===== config.mk =====
export PLATFORM = asap7
export DESIGN_NAME = wb_select_arbiter_flat
export DESIGN_NICKNAME = d
export VERILOG_FILES = /design/src/rtl/wb_select_arbiter_if.sv /design/src/rtl/wb_select_arbiter.sv /design/src/flat_wrapper.sv
export SDC_FILE = /design/constraint.sdc
export NUM_CORES = 1
export LEC_CHECK = 0
export BUFFER_PORTS_ARGS = -buffer_cell BUFx2_ASAP7_75t_R
export CAP_MARGIN = 25
export CORE_UTILIZATION = 45
export CORNER = WC
export DETAILED_ROUTE_END_ITERATION = 8
export PLACE_DENSITY = 0.79
export SLEW_MARGIN = 20
export SYNTH_ARGS = -nofsm -noshare
export SYNTH_HDL_FRONTEND = slang
export SYNTH_SLANG_ARGS = --single-unit

===== constraint.sdc =====
# times in ps, capacitances in fF
create_clock -name clk -period 450 [get_ports clk]
set_input_delay 45 -clock clk [delete_from_list [all_inputs] [get_ports clk]]
set_output_delay 45 -clock clk [all_outputs]
set_load 0.5 [all_outputs]

===== src/rtl/wb_select_arbiter_if.sv =====
// rtl/wb_select_arbiter_if.sv - channel and output handshake bundle for wb_select_arbiter
interface wb_select_arbiter_if #(
    parameter int WIDTH    = 18,
    parameter int CHANNELS = 4,
    parameter int SEL_W    = $clog2(CHANNELS)
);
    logic                      mode;
    logic [SEL_W-1:0]          sel;
    logic [CHANNELS*WIDTH-1:0] in_data;
    logic [CHANNELS-1:0]       in_valid;
    logic [CHANNELS-1:0]       in_ready;
    logic [WIDTH-1:0]          out_data;
    logic [SEL_W-1:0]          out_src;
    logic                      out_valid;
    logic                      out_ready;

    modport master (
        output mode, sel, in_data, in_valid, out_ready,
        input  in_ready, out_data, out_src, out_valid
    );

    modport slave (
        input  mode, sel, in_data, in_valid, out_ready,
        output in_ready, out_data, out_src, out_valid
    );
endinterface


===== src/rtl/wb_select_arbiter.sv =====
// rtl/wb_select_arbiter.sv - registered N:1 write-back selector, direct or round-robin
// Optional transfer counter: WB_SELECT_GRANT_CNT_EN
module wb_select_arbiter #(
    parameter int WIDTH    = 18,
    parameter int CHANNELS = 4,
    parameter int SEL_W    = $clog2(CHANNELS)
) (
    input  logic clk,
    input  logic rst_n,
    wb_select_arbiter_if.slave bus
`ifdef WB_SELECT_GRANT_CNT_EN
    ,
    input  logic        cnt_clr,
    output logic [15:0] grant_cnt
`endif
);
    logic [WIDTH-1:0]    out_data_q, out_data_d;
    logic [SEL_W-1:0]    out_src_q, out_src_d;
    logic                out_valid_q, out_valid_d;
    logic [SEL_W-1:0]    rr_ptr_q, rr_ptr_d;

    logic                load_ok;
    logic                found;
    logic                xfer;
    logic [CHANNELS-1:0] grant;
    logic [CHANNELS-1:0] ready;
    logic [SEL_W-1:0]    grant_idx;
    logic [SEL_W-1:0]    idx;

    always_comb begin
        load_ok   = !out_valid_q || bus.out_ready;
        grant     = '0;
        grant_idx = '0;
        found     = 1'b0;
        idx       = '0;
        if (!bus.mode) begin
            // Out-of-range select values match no channel and so grant nothing.
            for (int i = 0; i < CHANNELS; i++) begin
                if (bus.sel == SEL_W'(i)) begin
                    grant[i]  = bus.in_valid[i];
                    grant_idx = SEL_W'(i);
                end
            end
        end else begin
            for (int k = 1; k <= CHANNELS; k++) begin
                idx = SEL_W'((int'(rr_ptr_q) + k) % CHANNELS);
                if (!found && bus.in_valid[idx]) begin
                    found      = 1'b1;
                    grant[idx] = 1'b1;
                    grant_idx  = idx;
                end
            end
        end
    end

    always_comb begin
        ready       = rst_n ? (grant & {CHANNELS{load_ok}}) : '0;
        xfer        = |(ready & bus.in_valid);
        out_data_d  = out_data_q;
        out_src_d   = out_src_q;
        out_valid_d = out_valid_q;
        rr_ptr_d    = rr_ptr_q;
        if (xfer) begin
            out_data_d  = bus.in_data[grant_idx*WIDTH +: WIDTH];
            out_src_d   = grant_idx;
            out_valid_d = 1'b1;
            if (bus.mode) begin
                rr_ptr_d = grant_idx;
            end
        end else if (load_ok) begin
            out_valid_d = 1'b0;
        end
    end

    always_ff @(posedge clk) begin
        if (!rst_n) begin
            out_data_q  <= '0;
            out_src_q   <= '0;
            out_valid_q <= 1'b0;
            rr_ptr_q    <= SEL_W'(CHANNELS - 1);
        end else begin
            out_data_q  <= out_data_d;
            out_src_q   <= out_src_d;
            out_valid_q <= out_valid_d;
            rr_ptr_q    <= rr_ptr_d;
        end
    end

    assign bus.in_ready  = ready;
    assign bus.out_data  = out_data_q;
    assign bus.out_src   = out_src_q;
    assign bus.out_valid = out_valid_q;

`ifdef WB_SELECT_GRANT_CNT_EN
    logic [15:0] grant_cnt_q, grant_cnt_d;

    always_comb begin
        grant_cnt_d = grant_cnt_q;
        if (cnt_clr) begin
            grant_cnt_d = '0;
        end else if (xfer && grant_cnt_q != 16'hFFFF) begin
            grant_cnt_d = grant_cnt_q + 16'd1;
        end
    end

    always_ff @(posedge clk) begin
        if (!rst_n) begin
            grant_cnt_q <= '0;
        end else begin
            grant_cnt_q <= grant_cnt_d;
        end
    end

    assign grant_cnt = grant_cnt_q;
`endif
endmodule


===== src/flat_wrapper.sv =====
// flat-port wrapper written by rule: the top's interface ports become plain ports
module wb_select_arbiter_flat 
#(
    parameter int WIDTH    = 18,
    parameter int CHANNELS = 4,
    parameter int SEL_W    = $clog2(CHANNELS)
)
  (clk, rst_n, bus_mode, bus_sel, bus_in_data, bus_in_valid, bus_out_ready, bus_in_ready, bus_out_data, bus_out_src, bus_out_valid);
  wb_select_arbiter_if #(.WIDTH(WIDTH), .CHANNELS(CHANNELS), .SEL_W(SEL_W)) bus_i ();
  input  logic clk;
  input  logic rst_n;
  input wire logic [$bits(bus_i.mode)-1:0] bus_mode;
  input wire logic [$bits(bus_i.sel)-1:0] bus_sel;
  input wire logic [$bits(bus_i.in_data)-1:0] bus_in_data;
  input wire logic [$bits(bus_i.in_valid)-1:0] bus_in_valid;
  input wire logic [$bits(bus_i.out_ready)-1:0] bus_out_ready;
  output wire logic [$bits(bus_i.in_ready)-1:0] bus_in_ready;
  output wire logic [$bits(bus_i.out_data)-1:0] bus_out_data;
  output wire logic [$bits(bus_i.out_src)-1:0] bus_out_src;
  output wire logic [$bits(bus_i.out_valid)-1:0] bus_out_valid;
  assign bus_i.mode = bus_mode;
  assign bus_i.sel = bus_sel;
  assign bus_i.in_data = bus_in_data;
  assign bus_i.in_valid = bus_in_valid;
  assign bus_i.out_ready = bus_out_ready;
  assign bus_in_ready = bus_i.in_ready;
  assign bus_out_data = bus_i.out_data;
  assign bus_out_src = bus_i.out_src;
  assign bus_out_valid = bus_i.out_valid;
  wb_select_arbiter #(.WIDTH(WIDTH), .CHANNELS(CHANNELS), .SEL_W(SEL_W)) u_core (.clk(clk), .rst_n(rst_n), .bus(bus_i));
endmodule

---- After elaboration in Yosys (flattened, before gate mapping) ----
Cells that the tools add are included.
word-level totals
  logic and storage cells ................. 87
  register bits ........................... 23
operators by class
  magnitude comparators ................... 8
  shift-type cells ........................ 1
  eq/ne operators ......................... 3
  multiplexer cells ....................... 45
  $add $sub $neg .......................... 4
  reductions and logical operators ........ 16
  $mul .................................... 1
  bitwise logic cells ..................... 5
operator list
  kind                                                                                  number
  72-bit by 8-bit variable part select with 18-bit output                               1
  4-bit 2-to-1 mux                                                                      9
  1-bit 2-to-1 mux                                                                      21
  2-bit 2-to-1 mux                                                                      7
  2-bit by 3-bit < comparator with 1-bit output (second input constant)                 4
  4-bit bitwise OR                                                                      3
  4-bit AND                                                                             2
  1-bit binary-select mux with 2-bit select                                             4
  1-bit demux with 2-bit select                                                         4
  2-bit by 1-bit greater-or-equal comparator with 1-bit output (second input constant)  4
  1-bit logical AND                                                                     7
  2-bit by 4-bit multiplier with 6-bit output (second input constant)                   1
  2-bit by 1-bit adder with 2-bit output (second input constant)                        2
  2-bit adder (second input constant)                                                   2
  2-bit equality test (second input constant)                                           2
  1-bit logical NOT                                                                     4
  4-bit OR reduction                                                                    1
  2-bit by 1-bit equality test with 1-bit output (second input constant)                1
  2-bit logical NOT                                                                     1
  2-bit AND reduction                                                                   1
  2-bit nonzero test                                                                    1
  1-bit logical OR                                                                      1

---- Longest topological paths before layout ----
Gate-level depths: netlist of run 1.
  depth after elaboration ................. 22
  depth in mapped cells ................... 11

---- Worst setup path after synthesis of run 1 ----
Ideal clock, no wire load.
  kind .................................... reg2reg
  start point ............................. register u_core.rr_ptr_q[0]
  end point ............................... register u_core.out_data_q[0] (netlist: u_core.bus.out_data[0])
  arrival time ............................ 445.8 ps
  library setup time ...................... 28.3 ps
  path buffers ............................ 4
  setup slack ............................. -24.1 ps
  clock period less this slack ............ 474.1 ps
  cell stages (with the launch flop) ...... 12
  cell sequence ........................... DFFHQNx1 > BUFx12f > NAND2x2 > AO31x2 > OA211x2 > BUFx6f > OR3x2 > BUFx12f > NOR2x2 > BUFx6f > AND2x2 > OA21x2
on the way
  word-level cells in the longest chain between the ends .. 21
  elaborated cells on any way between the ends .. 66
  classes of those cells .................. 4 x add/sub; 1 x mul; 8 x order compare; 1 x shift; 36 x mux; 5 x bitwise; 11 x reduce/logical
RTL lines
  element                                                                                                 RTL line                 text
  from (decl)                                                                                             wb_select_arbiter.sv:20  logic [SEL_W-1:0] rr_ptr_q, rr_ptr_d;
  from (signal assigned)                                                                                  wb_select_arbiter.sv:80  rr_ptr_q <= SEL_W'(CHANNELS - 1);
  from (signal assigned)                                                                                  wb_select_arbiter.sv:85  rr_ptr_q <= rr_ptr_d;
  parallel branches: the longest is 15 deep, another holds 2-bit by 3-bit < comparator with 1-bit output  --
  4-bit 2-to-1 mux (*)                                                                                    wb_select_arbiter.sv:47  if (!found && bus.in_valid[idx]) begin
  4-bit 2-to-1 mux (*)                                                                                    wb_select_arbiter.sv:36  if (!bus.mode) begin
  4-bit AND (*)                                                                                           wb_select_arbiter.sv:57  ready = rst_n ? (grant & {CHANNELS{load_ok}}) : '0;
  4-bit 2-to-1 mux (*)                                                                                    wb_select_arbiter.sv:57
  net bus_in_ready[0]                                                                                     flat_wrapper.sv:17       output wire logic [$bits(bus_i.in_ready)-1:0] bus_in_ready;
  4-bit AND (*)                                                                                           wb_select_arbiter.sv:58  xfer = |(ready & bus.in_valid);
  4-bit OR reduction (*)                                                                                  wb_select_arbiter.sv:58
  to (signal assigned)                                                                                    wb_select_arbiter.sv:82  out_data_q <= out_data_d;
  to (decl)                                                                                               wb_select_arbiter.sv:17  logic [WIDTH-1:0] out_data_q, out_data_d;
Mark *: on every way through the listed nets, which the timed path passes. The select of a mux whose other input is x is not followed.
A chain may end at the register's enable or synchronous reset.

---- Worst setup path after layout of run 1 ----
  start point ............................. register u_core.rr_ptr_q[1]
  end point ............................... register u_core.out_data_q[6] (netlist: u_core.bus.out_data[6])
on the way
  word-level cells in the longest chain between the ends .. 21
  elaborated cells on any way between the ends .. 66
  classes of those cells .................. 4 x add/sub; 1 x mul; 8 x order compare; 1 x shift; 36 x mux; 5 x bitwise; 11 x reduce/logical
RTL lines
  element
  parallel branches: the longest is 21 deep, another holds 2-bit by 1-bit adder with 2-bit output
Several ways; the timed one is not identified. The select of a mux whose other input is x is not followed.

==> results of run 1 <==
worst max-delay path, delay by kind of cell, from the launching register on:
family | cells | cell delay [ps]
AOI/OAI and AO/OA | 5 | 246
DFF | 1 | 104
buffers and inverters | 2 | 80
and+or+nand+nor | 2 | 41
metrics by stage:
stage	util, %	std cells	setup WS [ps]
after global routing	63.7	455	-32.9
final	63.7	455	-20.5
after detailed placement	62.8	449	-7.86
after CTS	63.6	454	-17.9
after global placement	62.8	449	-2.28
after floorplan	-	265	-19.1
kinds of logic (layout without fill, tap and decap cells):
logic type             count (synthesis)  count (layout)  synth area share [%]
AO/OA/AOI/OAI                         86              86                  35.3
buffers and inverters                 57             187                  13.3
flip-flops                            23              23                  21.7
AND/OR/NAND/NOR                       99              99                  29.6
final timing paths:
path	to	startpoint	slack, ps	depth (start not counted)
worst min-delay path	u_core.bus.out_data[3]	bus_in_data[3]	3	3
worst max-delay path	u_core.bus.out_data[6]	u_core.rr_ptr_q[1]	-20	9
worst max register to register	u_core.bus.out_data[6]	u_core.rr_ptr_q[1]	-20	9
worst min register to register	u_core.bus.out_src[0]	u_core.bus.out_src[0]	77	1
Yosys cell counts:
cell type / number
AOI21x1: 10
AO32x1: 9
OR2x2: 3
AND2x2: 40
INVx1: 33
NAND2x2: 2
AO22x1: 2
NAND2x1: 21
OAI21x1: 2
DFFHQNx1: 23
NAND3x1: 1
OR3x1: 4
AO21x1: 9
BUFx3: 7
OR3x2: 1
OA211x2: 4
BUFx12f: 2
BUFx2: 9
AOI221x1: 1
AND5x1: 2
OA21x2: 17
NOR3x1: 1
OR4x1: 1
AND3x1: 12
AO31x2: 1
AND4x1: 4
NOR2x2: 1
AOI211x1: 8
AO221x1: 23
BUFx6f: 6
NOR2x1: 6
where the power goes:
part	internal [W]	leakage [nW]	switching, W
sequential	0.0000569	64.0	0.00000237
combinational	0.0000499	449	0.0000393
clock	0.00000708	3.77	0.0000149
total	0.000114	517	0.0000566
cell type report:
class | count | area share [%]
multi-input cells | 185 | 48.2
flip-flops and latches | 23 | 15.8
inverters | 33 | 3.44
clock buffers | 4 | 0.688
well taps | 60 | 4.13
repair buffers | 150 | 27.7
sequential cells by signal, indices dropped and copies added, names as in the netlist:
register / count
u_core.bus.out_data: 18
u_core.bus.out_valid: 1
u_core.bus.out_src: 2
u_core.rr_ptr_q: 2
routing by layer:
layer | routed length [um] | GRT usage [%] | up-vias
M7 | 0 | 0 | -
M3 | 381 | 18.0 | 241
M2 | 279 | 19.8 | 1517
M1 | - | - | 1199
M6 | 0 | 0 | 0
M5 | 64 | 4.48 | 0
M4 | 81 | 1.98 | 67
what timing repair did:
action / CTS / global route
hold endpoints to repair: 0 / 1
pin swaps: 3 / 1
hold buffers: 0 / 1
cloned: 1 / 0
endpoints found under the setup margin: 20 / 21
resized for setup: 7 / 2
==> flow_summary_export.csv, run 1 <==
group,metric,value,unit
outcome,status,"finished with violations",
outcome,violations,"setup timing",
placed_design,hpwlAfterDp,671,um
global_route,track_usage,9.10,%
layout,register_area,6.71,sq um
detailed_routing,wl_per_cell,1.77,um
layout,antenna_cells,0,
global_route,grt-ovfl-total,0,
synth,syn_avg_cell_area,0.116,sq um
floorplanning,fp.dieW,10.3,um
clocking,cts_max_path_buffers,2,
power,power,0.000171,W
sta,setup_ws,-20.5,ps
critical_path,critPathArrivalTime,546,ps
detailed_routing,drc,0,
floorplanning,die-area,106,sq um
sta,grt_setup_unrepaired,"true",
layout,final_cell_mix,"BUFx2, AND2x2, INVx1, DFFHQNx1, AO221x1",
clocking,cts_setup_buffers,0,
layout,num-nets-final,478,
sta,maxSlewViolCount,0,
critical_path,end_kind,"flop",
sta,period_share,105,%
floorplanning,boundaryPins,107,
layout,mostFrequentLayoutCell,"BUFx2",
layout,layout-drive-gt1-share,57.2,%
critical_path,critical_path.max_fanout,9,
clocking,htree_levels,1,
critical_path,slowest_stage,"DFFHQNx1",
critical_path,cp.required,526,ps
sta,clock.fmax,2.13,GHz
synth,syn-instance-count,265,
detailed_routing,via_per_inst,6.65,
detailed_routing,ant_nets,0,
placed_design,place_area,41.7,sq um
critical_path,crit_type,"reg2reg",
global_route,grt_max_degree,21,
critical_path,startpoint_type,"flop",
sta,setup_tns,-237,ps
synth,synth_area_leaders,"DFFHQNx1, AND2x2, AO221x1, NAND2x1, OA21x2",
clocking,cts_num_sinks,23,
critical_path,crit_chain,"BUFx6f > NAND2x2 > AO22x1 > AO32x1 > AO221x2 > BUFx3 > AO221x1 > AND3x1 > OA21x2",
synth,seq_area_frac_synth,21.7,%
floorplanning,dieHeight,10.3,um
job,cap_violations,0,
global_route,grt_pass1_vias,2866,
layout,multiInputGateArea,20.4,sq um
clocking,cts_root_buf,"BUFx2",
power,power-per-cell-area,4030,nW/um^2
detailed_routing,dr.pass1.iters,6,
placed_design,gp_congestion,0.546,
synth,ys_ff_latch,23,
clocking,clk_latency,74,ps
clocking,cts.clk_slew.worst_paths,64,ps
sta,period_needed,470,ps
sta,worstMarginPinSlew,92.6,ps
detailed_routing,drt_iter0_markers,118,
layout,final_area,42.4,sq um
detailed_routing,routed_wl,806,um
clocking,cts_buffers,3,
placed_design,port_buffers,106,
floorplanning,initial_core_util,46.4,%
power,leakage,517,nW
detailed_routing,vias,3024,
synth,synth_warnings,1,
sta,setup_viol,16,
clocking,cts_tree,"built",
synth,synth.distinct_cells,31,
worst_hold_path,hold_path.class,"in2reg",
critical_path,cp_slowest_stage_delay,104,ps
sta,hold_viol_final,0,
power,peakVddDrop,0.00148,V
floorplanning,rows,30,
sta,finClkSkew,7.22,ps
sta,relSlewSlack,71.1,%
floorplanning,fp.coreArea,66.5,sq um
synth,synth.top_cell.area_share,21.7,%
layout,area_growth_syn_to_layout,37.4,%
synth,synth_area,30.8,sq um
layout,fillers,392,
global_route,grt_pass1_wl,1280,um
sta,whs,2.60,ps
synth,yosys.area.top_type,"DFFHQNx1",
synth,syn_nets,347,
No activity file was read; power rests on OpenSTA's default activity.
==> run 2: changes to the inputs <==
==> constraint.sdc (replaced) <==
# times in ps, capacitances in fF
create_clock -name clk -period 450 [get_ports clk]
set_input_delay 45 -clock clk [delete_from_list [all_inputs] [get_ports clk]]
set_output_delay 45 -clock clk [all_outputs]
set_load 1 [all_outputs]
==> run 2 against run 1 <==
Power increased by 11%. Count of clock-buffer cells in the layout unchanged. Die area did not move. The run still ends with setup timing unresolved. First-iteration DRC count is 18% lower.
==> flow_summary_export.csv, run 2 (synthesis results as in run 1) <==
group,metric,value,unit
layout,layout-drive-gt1-share,57.4,%
sta,period_share,106,%
clocking,cts_tree,"built",
critical_path,critPathArrivalTime,557,ps
clocking,cts_buffers,3,
sta,clock.fmax,2.09,GHz
critical_path,startpoint_type,"flop",
floorplanning,boundaryPins,107,
sta,relSlewSlack,65.0,%
layout,area_growth_syn_to_layout,40.3,%
job,cap_violations,0,
layout,mostFrequentLayoutCell,"BUFx2",
placed_design,dp_slack,-27.4,ps
placed_design,hpwlAfterDp,648,um
power,peakVddDrop,0.00150,V
clocking,cts.clk_slew.worst_paths,70,ps
floorplanning,initial_core_util,46.4,%
floorplanning,die-area,106,sq um
sta,finClkSkew,8.30,ps
outcome,violations,"setup timing",
critical_path,cp.required,528,ps
layout,antenna_cells,0,
detailed_routing,via_per_inst,6.64,
global_route,m2_usage,19.8,%
power,leakage,529,nW
global_route,track_usage,9.38,%
layout,stdcell_count,461,
layout,largest_reg_flops,18,
layout,num-nets-final,484,
floorplanning,rows,30,
detailed_routing,drc,0,
clocking,cts_max_path_buffers,2,
global_route,grt_max_degree,22,
global_route,use_m3,18.3,%
sta,setup_tns,-517,ps
sta,whs,0.377,ps
clocking,cts_root_buf,"BUFx2",
clocking,htree_levels,1,
clocking,cts_num_sinks,23,
sta,worstMarginPinSlew,112,ps
detailed_routing,wl_per_cell,1.80,um
placed_design,port_buffers,106,
detailed_routing,dr.pass1.iters,4,
sta,period_needed,479,ps
placed_design,gp_congestion,0.529,
floorplanning,fp.dieW,10.3,um
critical_path,end_kind,"flop",
sta,maxSlewViolCount,0,
detailed_routing,ant_nets,0,
global_route,grt_pass1_vias,2985,
clocking,clk_latency,76,ps
sta,hold_viol_final,0,
worst_hold_path,hold_path.class,"in2reg",
global_route,grt-ovfl-total,0,
global_route,grt_pass1_wl,1320,um
power,power-per-cell-area,4370,nW/um^2
global_route,m4_usage,1.57,%
detailed_routing,vias,3063,
layout,post-route-util,65.1,%
detailed_routing,routed_wl,829,um
sta,grt_setup_unrepaired,"true",
global_route,grt_busiest_layer,"M2",
critical_path,crit_type,"reg2reg",
sta,setup_viol,22,
critical_path,critical_path.max_fanout,5,
detailed_routing,drt_iter0_markers,97,
sta,setup_ws,-28.7,ps
layout,final_cell_mix,"BUFx2, AND2x2, INVx1, DFFHQNx1, AO221x1",
floorplanning,dieHeight,10.3,um
outcome,status,"finished with violations",
floorplanning,fp.coreArea,66.5,sq um
placed_design,dp_cells,443,
==> run 2: where the power goes <==
| part | internal (W) | switching, W | leakage, nW |
|---|---|---|---|
| combinational | 0.0000494 | 0.0000410 | 453 |
| sequential | 0.0000569 | 0.00000250 | 64.0 |
| clock | 0.0000229 | 0.0000161 | 12.7 |
==> run 2: metrics by stage <==
stage                     cell area, sq um  power (W)
after floorplan                       31.2   0.000124
after global placement                41.1   0.000146
after detailed placement              41.1   0.000147
after CTS                             42.6   0.000187
after global routing                  43.3   0.000195
final                                 43.3   0.000189
==> run 2: final timing paths <==
kind                                          endpoint  slack [ps]                  start  depth (start not counted)
worst min-delay path            u_core.bus.out_data[5]         0.4         bus_in_data[5]                          3
worst max-delay path            u_core.bus.out_data[0]         -29     u_core.rr_ptr_q[1]                          9
worst min register to register   u_core.bus.out_src[0]          78  u_core.bus.out_src[0]                          1
worst max register to register  u_core.bus.out_data[0]         -29     u_core.rr_ptr_q[1]                          9
==> run 2: what timing repair did <==
item / CTS / global route
cloned: 3 / 1
endpoints found under the setup margin: 23 / 23
endpoints found under the hold margin: 3 / 5
hold buffers: 3 / 5
resized for setup: 8 / 7
setup buffers: 2 / 0
pin swaps: 5 / 3
==> run 2: routing by layer <==
layer / routed length (um) / part of all wire, % / vias up
M2: 282 / 34 / 1534
M5: 83 / 10 / 2
M7: 0 / 0 / -
M6: 0 / 0 / 2
M1: - / - / 1213
M3: 382 / 46 / 235
M4: 80 / 9.7 / 77
==> run 2: worst max-delay path: stages (launching register included) <==
cell      delay, ps
DFFHQNx1        111
BUFx3            45
NAND2x2          15
AO22x1           37
AO32x1           54
AO221x2          74
BUFx6f           37
AO221x1          46
AND3x1           26
OA21x2           35
==> run 2: final cells by class <==
cell class              instances  area (sq um)
fillers                       371          23.2
multi-input cells             187          20.7
repair buffers                154          12.0
flip-flops and latches         23          6.71
well taps                      60          1.75
inverters                      33          1.44
clock buffers                   4         0.656
==> run 3: changes to the inputs <==
--- a/config.mk
+++ b/config.mk
@@ -7,10 +7,10 @@
 export LEC_CHECK = 0
 export BUFFER_PORTS_ARGS = -buffer_cell BUFx2_ASAP7_75t_R
 export CAP_MARGIN = 25
-export CORE_UTILIZATION = 45
+export CORE_UTILIZATION = 49
 export CORNER = WC
 export DETAILED_ROUTE_END_ITERATION = 8
-export PLACE_DENSITY = 0.79
+export PLACE_DENSITY = 0.82
 export SLEW_MARGIN = 20
 export SYNTH_ARGS = -nofsm -noshare
 export SYNTH_HDL_FRONTEND = slang
==> constraint.sdc (replaced) <==
# times in ps, capacitances in fF
create_clock -name clk -period 535 [get_ports clk]
set_input_delay 53.5 -clock clk [delete_from_list [all_inputs] [get_ports clk]]
set_output_delay 53.5 -clock clk [all_outputs]
set_load 1 [all_outputs]
==> run 3 against run 2 <==
The run now ends clean. Flip-flop and latch count is the same. Hold slack gained 15 ps. Setup slack better by 58 ps. Design area fell by 11%. Sequential share of layout area increased by 1.9 points. Count of clock-buffer cells in the layout stayed put. Utilization decreased by 2.5 points. Sequential power down 15%. Wire length down 13%. Critical path depth is 2 lower. Register-to-register slack gained 58 ps. Fmax fell by 5.4%. Critical path type unchanged. Largest power group unchanged.
==> flow_summary_export.csv, run 3 (synthesis results as in run 1) <==
group,metric,value,unit
layout,layout-drive-gt1-share,52.6,%
power,power_switching,0.0000448,W
power,p_sw_share,33.8,%
power,power_frac_comb,48.2,%
global_route,grt-ovfl-total,0,
global_route,track_usage,8.92,%
floorplanning,fp.coreArea,61.7,sq um
floorplanning,initial_core_util,50.0,%
critical_path,critPathArrivalTime,560,ps
detailed_routing,routed_wl,723,um
critical_path,cp.required,589,ps
clocking,cts_tree,"built",
sta,relSlewSlack,44.1,%
critical_path,regToRegEndpoint,"u_core.rr_ptr_q[0]",
sta,clock.fmax,1.98,GHz
sta,hold_viol_final,0,
worst_hold_path,worstHoldPathCells,3,
sta,maxSlewViolCount,0,
sta,period_needed,506,ps
detailed_routing,drt_iter0_markers,112,
clocking,cts_root_buf,"BUFx2",
detailed_routing,ant_nets,0,
clocking,clk_latency,72,ps
outcome,status,"finished, final reports clean",
global_route,grt_pass1_vias,2759,
detailed_routing,wl_per_cell,1.73,um
detailed_routing,via_per_inst,6.79,
global_route,grt_max_degree,27,
layout,num-nets-final,444,
floorplanning,die-area,98.6,sq um
critical_path,cp.depth,7,
clocking,cts_max_path_buffers,2,
critical_path,rr_worst_depth,7,
critical_path,r2r-start,"u_core.rr_ptr_q[1]",
power,power-per-cell-area,3420,nW/um^2
job,cap_violations,0,
sta,worstMarginPinSlew,179,ps
detailed_routing,dr.pass1.iters,4,
detailed_routing,drc,0,
worst_hold_path,hold_path.class,"in2reg",
critical_path,reg2reg_slack,29,ps
power,pwr-share-seq,38.3,%
layout,final_cell_mix,"BUFx2, AND2x2, INVx1, AO221x1, DFFHQNx1",
layout,post-route-util,62.6,%
power,peakVddDrop,0.00104,V
layout,area_growth_syn_to_layout,25.4,%
worst_hold_path,holdCritStartpoint,"bus_in_data[17]",
clocking,htree_levels,1,
layout,antenna_cells,0,
critical_path,cpLargestDelayFamily,"simple AND/OR/NAND/NOR gates",
sta,whs,14.9,ps
critical_path,crit_chain,"BUFx2 > AND5x1 > OA211x2 > OR3x2 > OR2x2 > NAND2x1 > AO221x1",
sta,setup_tns,0,ps
sta,period_share,94.6,%
critical_path,slowest_stage,"DFFHQNx1",
critical_path,crit_buf_inv,1,
sta,grt_setup_unrepaired,"false",
floorplanning,boundaryPins,107,
critical_path,critical_path.max_fanout,13,
clocking,cts_num_sinks,23,
critical_path,crit_type,"reg2reg",
floorplanning,rows,29,
critical_path,end_kind,"flop",
floorplanning,dieHeight,9.93,um
layout,fillers,348,
clocking,cts_buffers,3,
clocking,cts_setup_buffers,0,
sta,finClkSkew,6.77,ps
detailed_routing,vias,2847,
layout,largest_reg_flops,18,
global_route,grt_pass1_wl,1170,um
worst_hold_path,hold_end,"u_core.bus.out_data[17]",
critical_path,startpoint_type,"flop",
placed_design,hpwlAfterDp,585,um
placed_design,port_buffers,106,
sta,setup_viol,0,
power,power,0.000132,W
power,clockPowerShare,13.5,%
power,internal_power,0.0000872,W
clocking,cts.clk_slew.worst_paths,61,ps
floorplanning,fp.dieW,9.93,um
power,leakage,440,nW
placed_design,gp_congestion,0.546,
critical_path,cp_slowest_stage_delay,116,ps
layout,mostFrequentLayoutCell,"BUFx2",
## run 3: changes by cell type in the layout (fill, tap and decap cells not counted), moves of 5 or more
| cell | change |
|---|---|
| BUFx2 | -22 |
| BUFx6f | -8 |
| AND2x2 | +5 |
| AND2x4 | -5 |
| BUFx3 | -5 |
## run 3: timing repair
action | CTS | global route
gates resized for setup | 0 | 1
setup endpoints to repair | 0 | 9
hold buffers | 0 | 0
## run 3: worst reg2reg max path: stages (launching register included)
cell      delay [ps]
DFFHQNx1         116
BUFx2             60
AND5x1            39
OA211x2           53
OR3x2             75
OR2x2             70
NAND2x1           33
AO221x1           43
## run 3: worst max path at each step
stage / from / endpoint / slack [ps]
after CTS: u_core.rr_ptr_q[0] / u_core.bus.out_data[16] / 14
after global routing: u_core.rr_ptr_q[1] / u_core.rr_ptr_q[0] / 19
after floorplan: u_core.rr_ptr_q[0] / u_core.bus.out_data[0] / 60
after global placement: u_core.rr_ptr_q[0] / u_core.rr_ptr_q[0] / 28
after detailed placement: u_core.rr_ptr_q[0] / u_core.rr_ptr_q[0] / 24
final: u_core.rr_ptr_q[1] / u_core.rr_ptr_q[0] / 29
## run 3: power groups by stage
| stage | Sequential (W) | Clock, W | Combinational (W) |
|---|---|---|---|
| 2_1_floorplan | 0.0000516 | 0 | 0.0000511 |
| 3_3_place_gp | 0.0000523 | 0 | 0.0000635 |
| 3_5_place_dp | 0.0000523 | 0 | 0.0000641 |
| 4_1_cts | 0.0000506 | 0.0000179 | 0.0000642 |
| 5_1_grt | 0.0000510 | 0.0000191 | 0.0000674 |
| 6_report | 0.0000507 | 0.0000179 | 0.0000638 |
## run 3: final cells by class
cell class	count	area [sq um]	area share (%)
multi-input combinational	185	20.0	51.8
timing repair buffer	116	8.50	22.0
sequential	23	6.72	17.4
tap	58	1.69	4.37
inverter	33	1.44	3.73
clock buffer	4	0.292	0.754
## run 3: per-layer routing
metal | global-route usage, % | vias to the layer above | wire length [um] | part of all wire [%]
M4 | 1.94 | 68 | 89 | 12
M5 | 5.52 | 0 | 73 | 10
M6 | 0 | 0 | 0 | 0
M2 | 19.4 | 1409 | 243 | 34
M3 | 16.9 | 239 | 316 | 44
M1 | - | 1131 | - | -
M7 | 0 | - | 0 | 0
## run 3: per-stage QoR
| step | cell area [sq um] | cells | worst slack (ps) |
|---|---|---|---|
| floorplan | 30.8 | 265 | 60.1 |
| global placement | 38.4 | 415 | 28.0 |
| detailed placement | 38.4 | 415 | 24.1 |
| CTS | 38.7 | 419 | 14.1 |
| global route | 38.7 | 419 | 19.1 |
| finish | 38.7 | 419 | 29.0 |
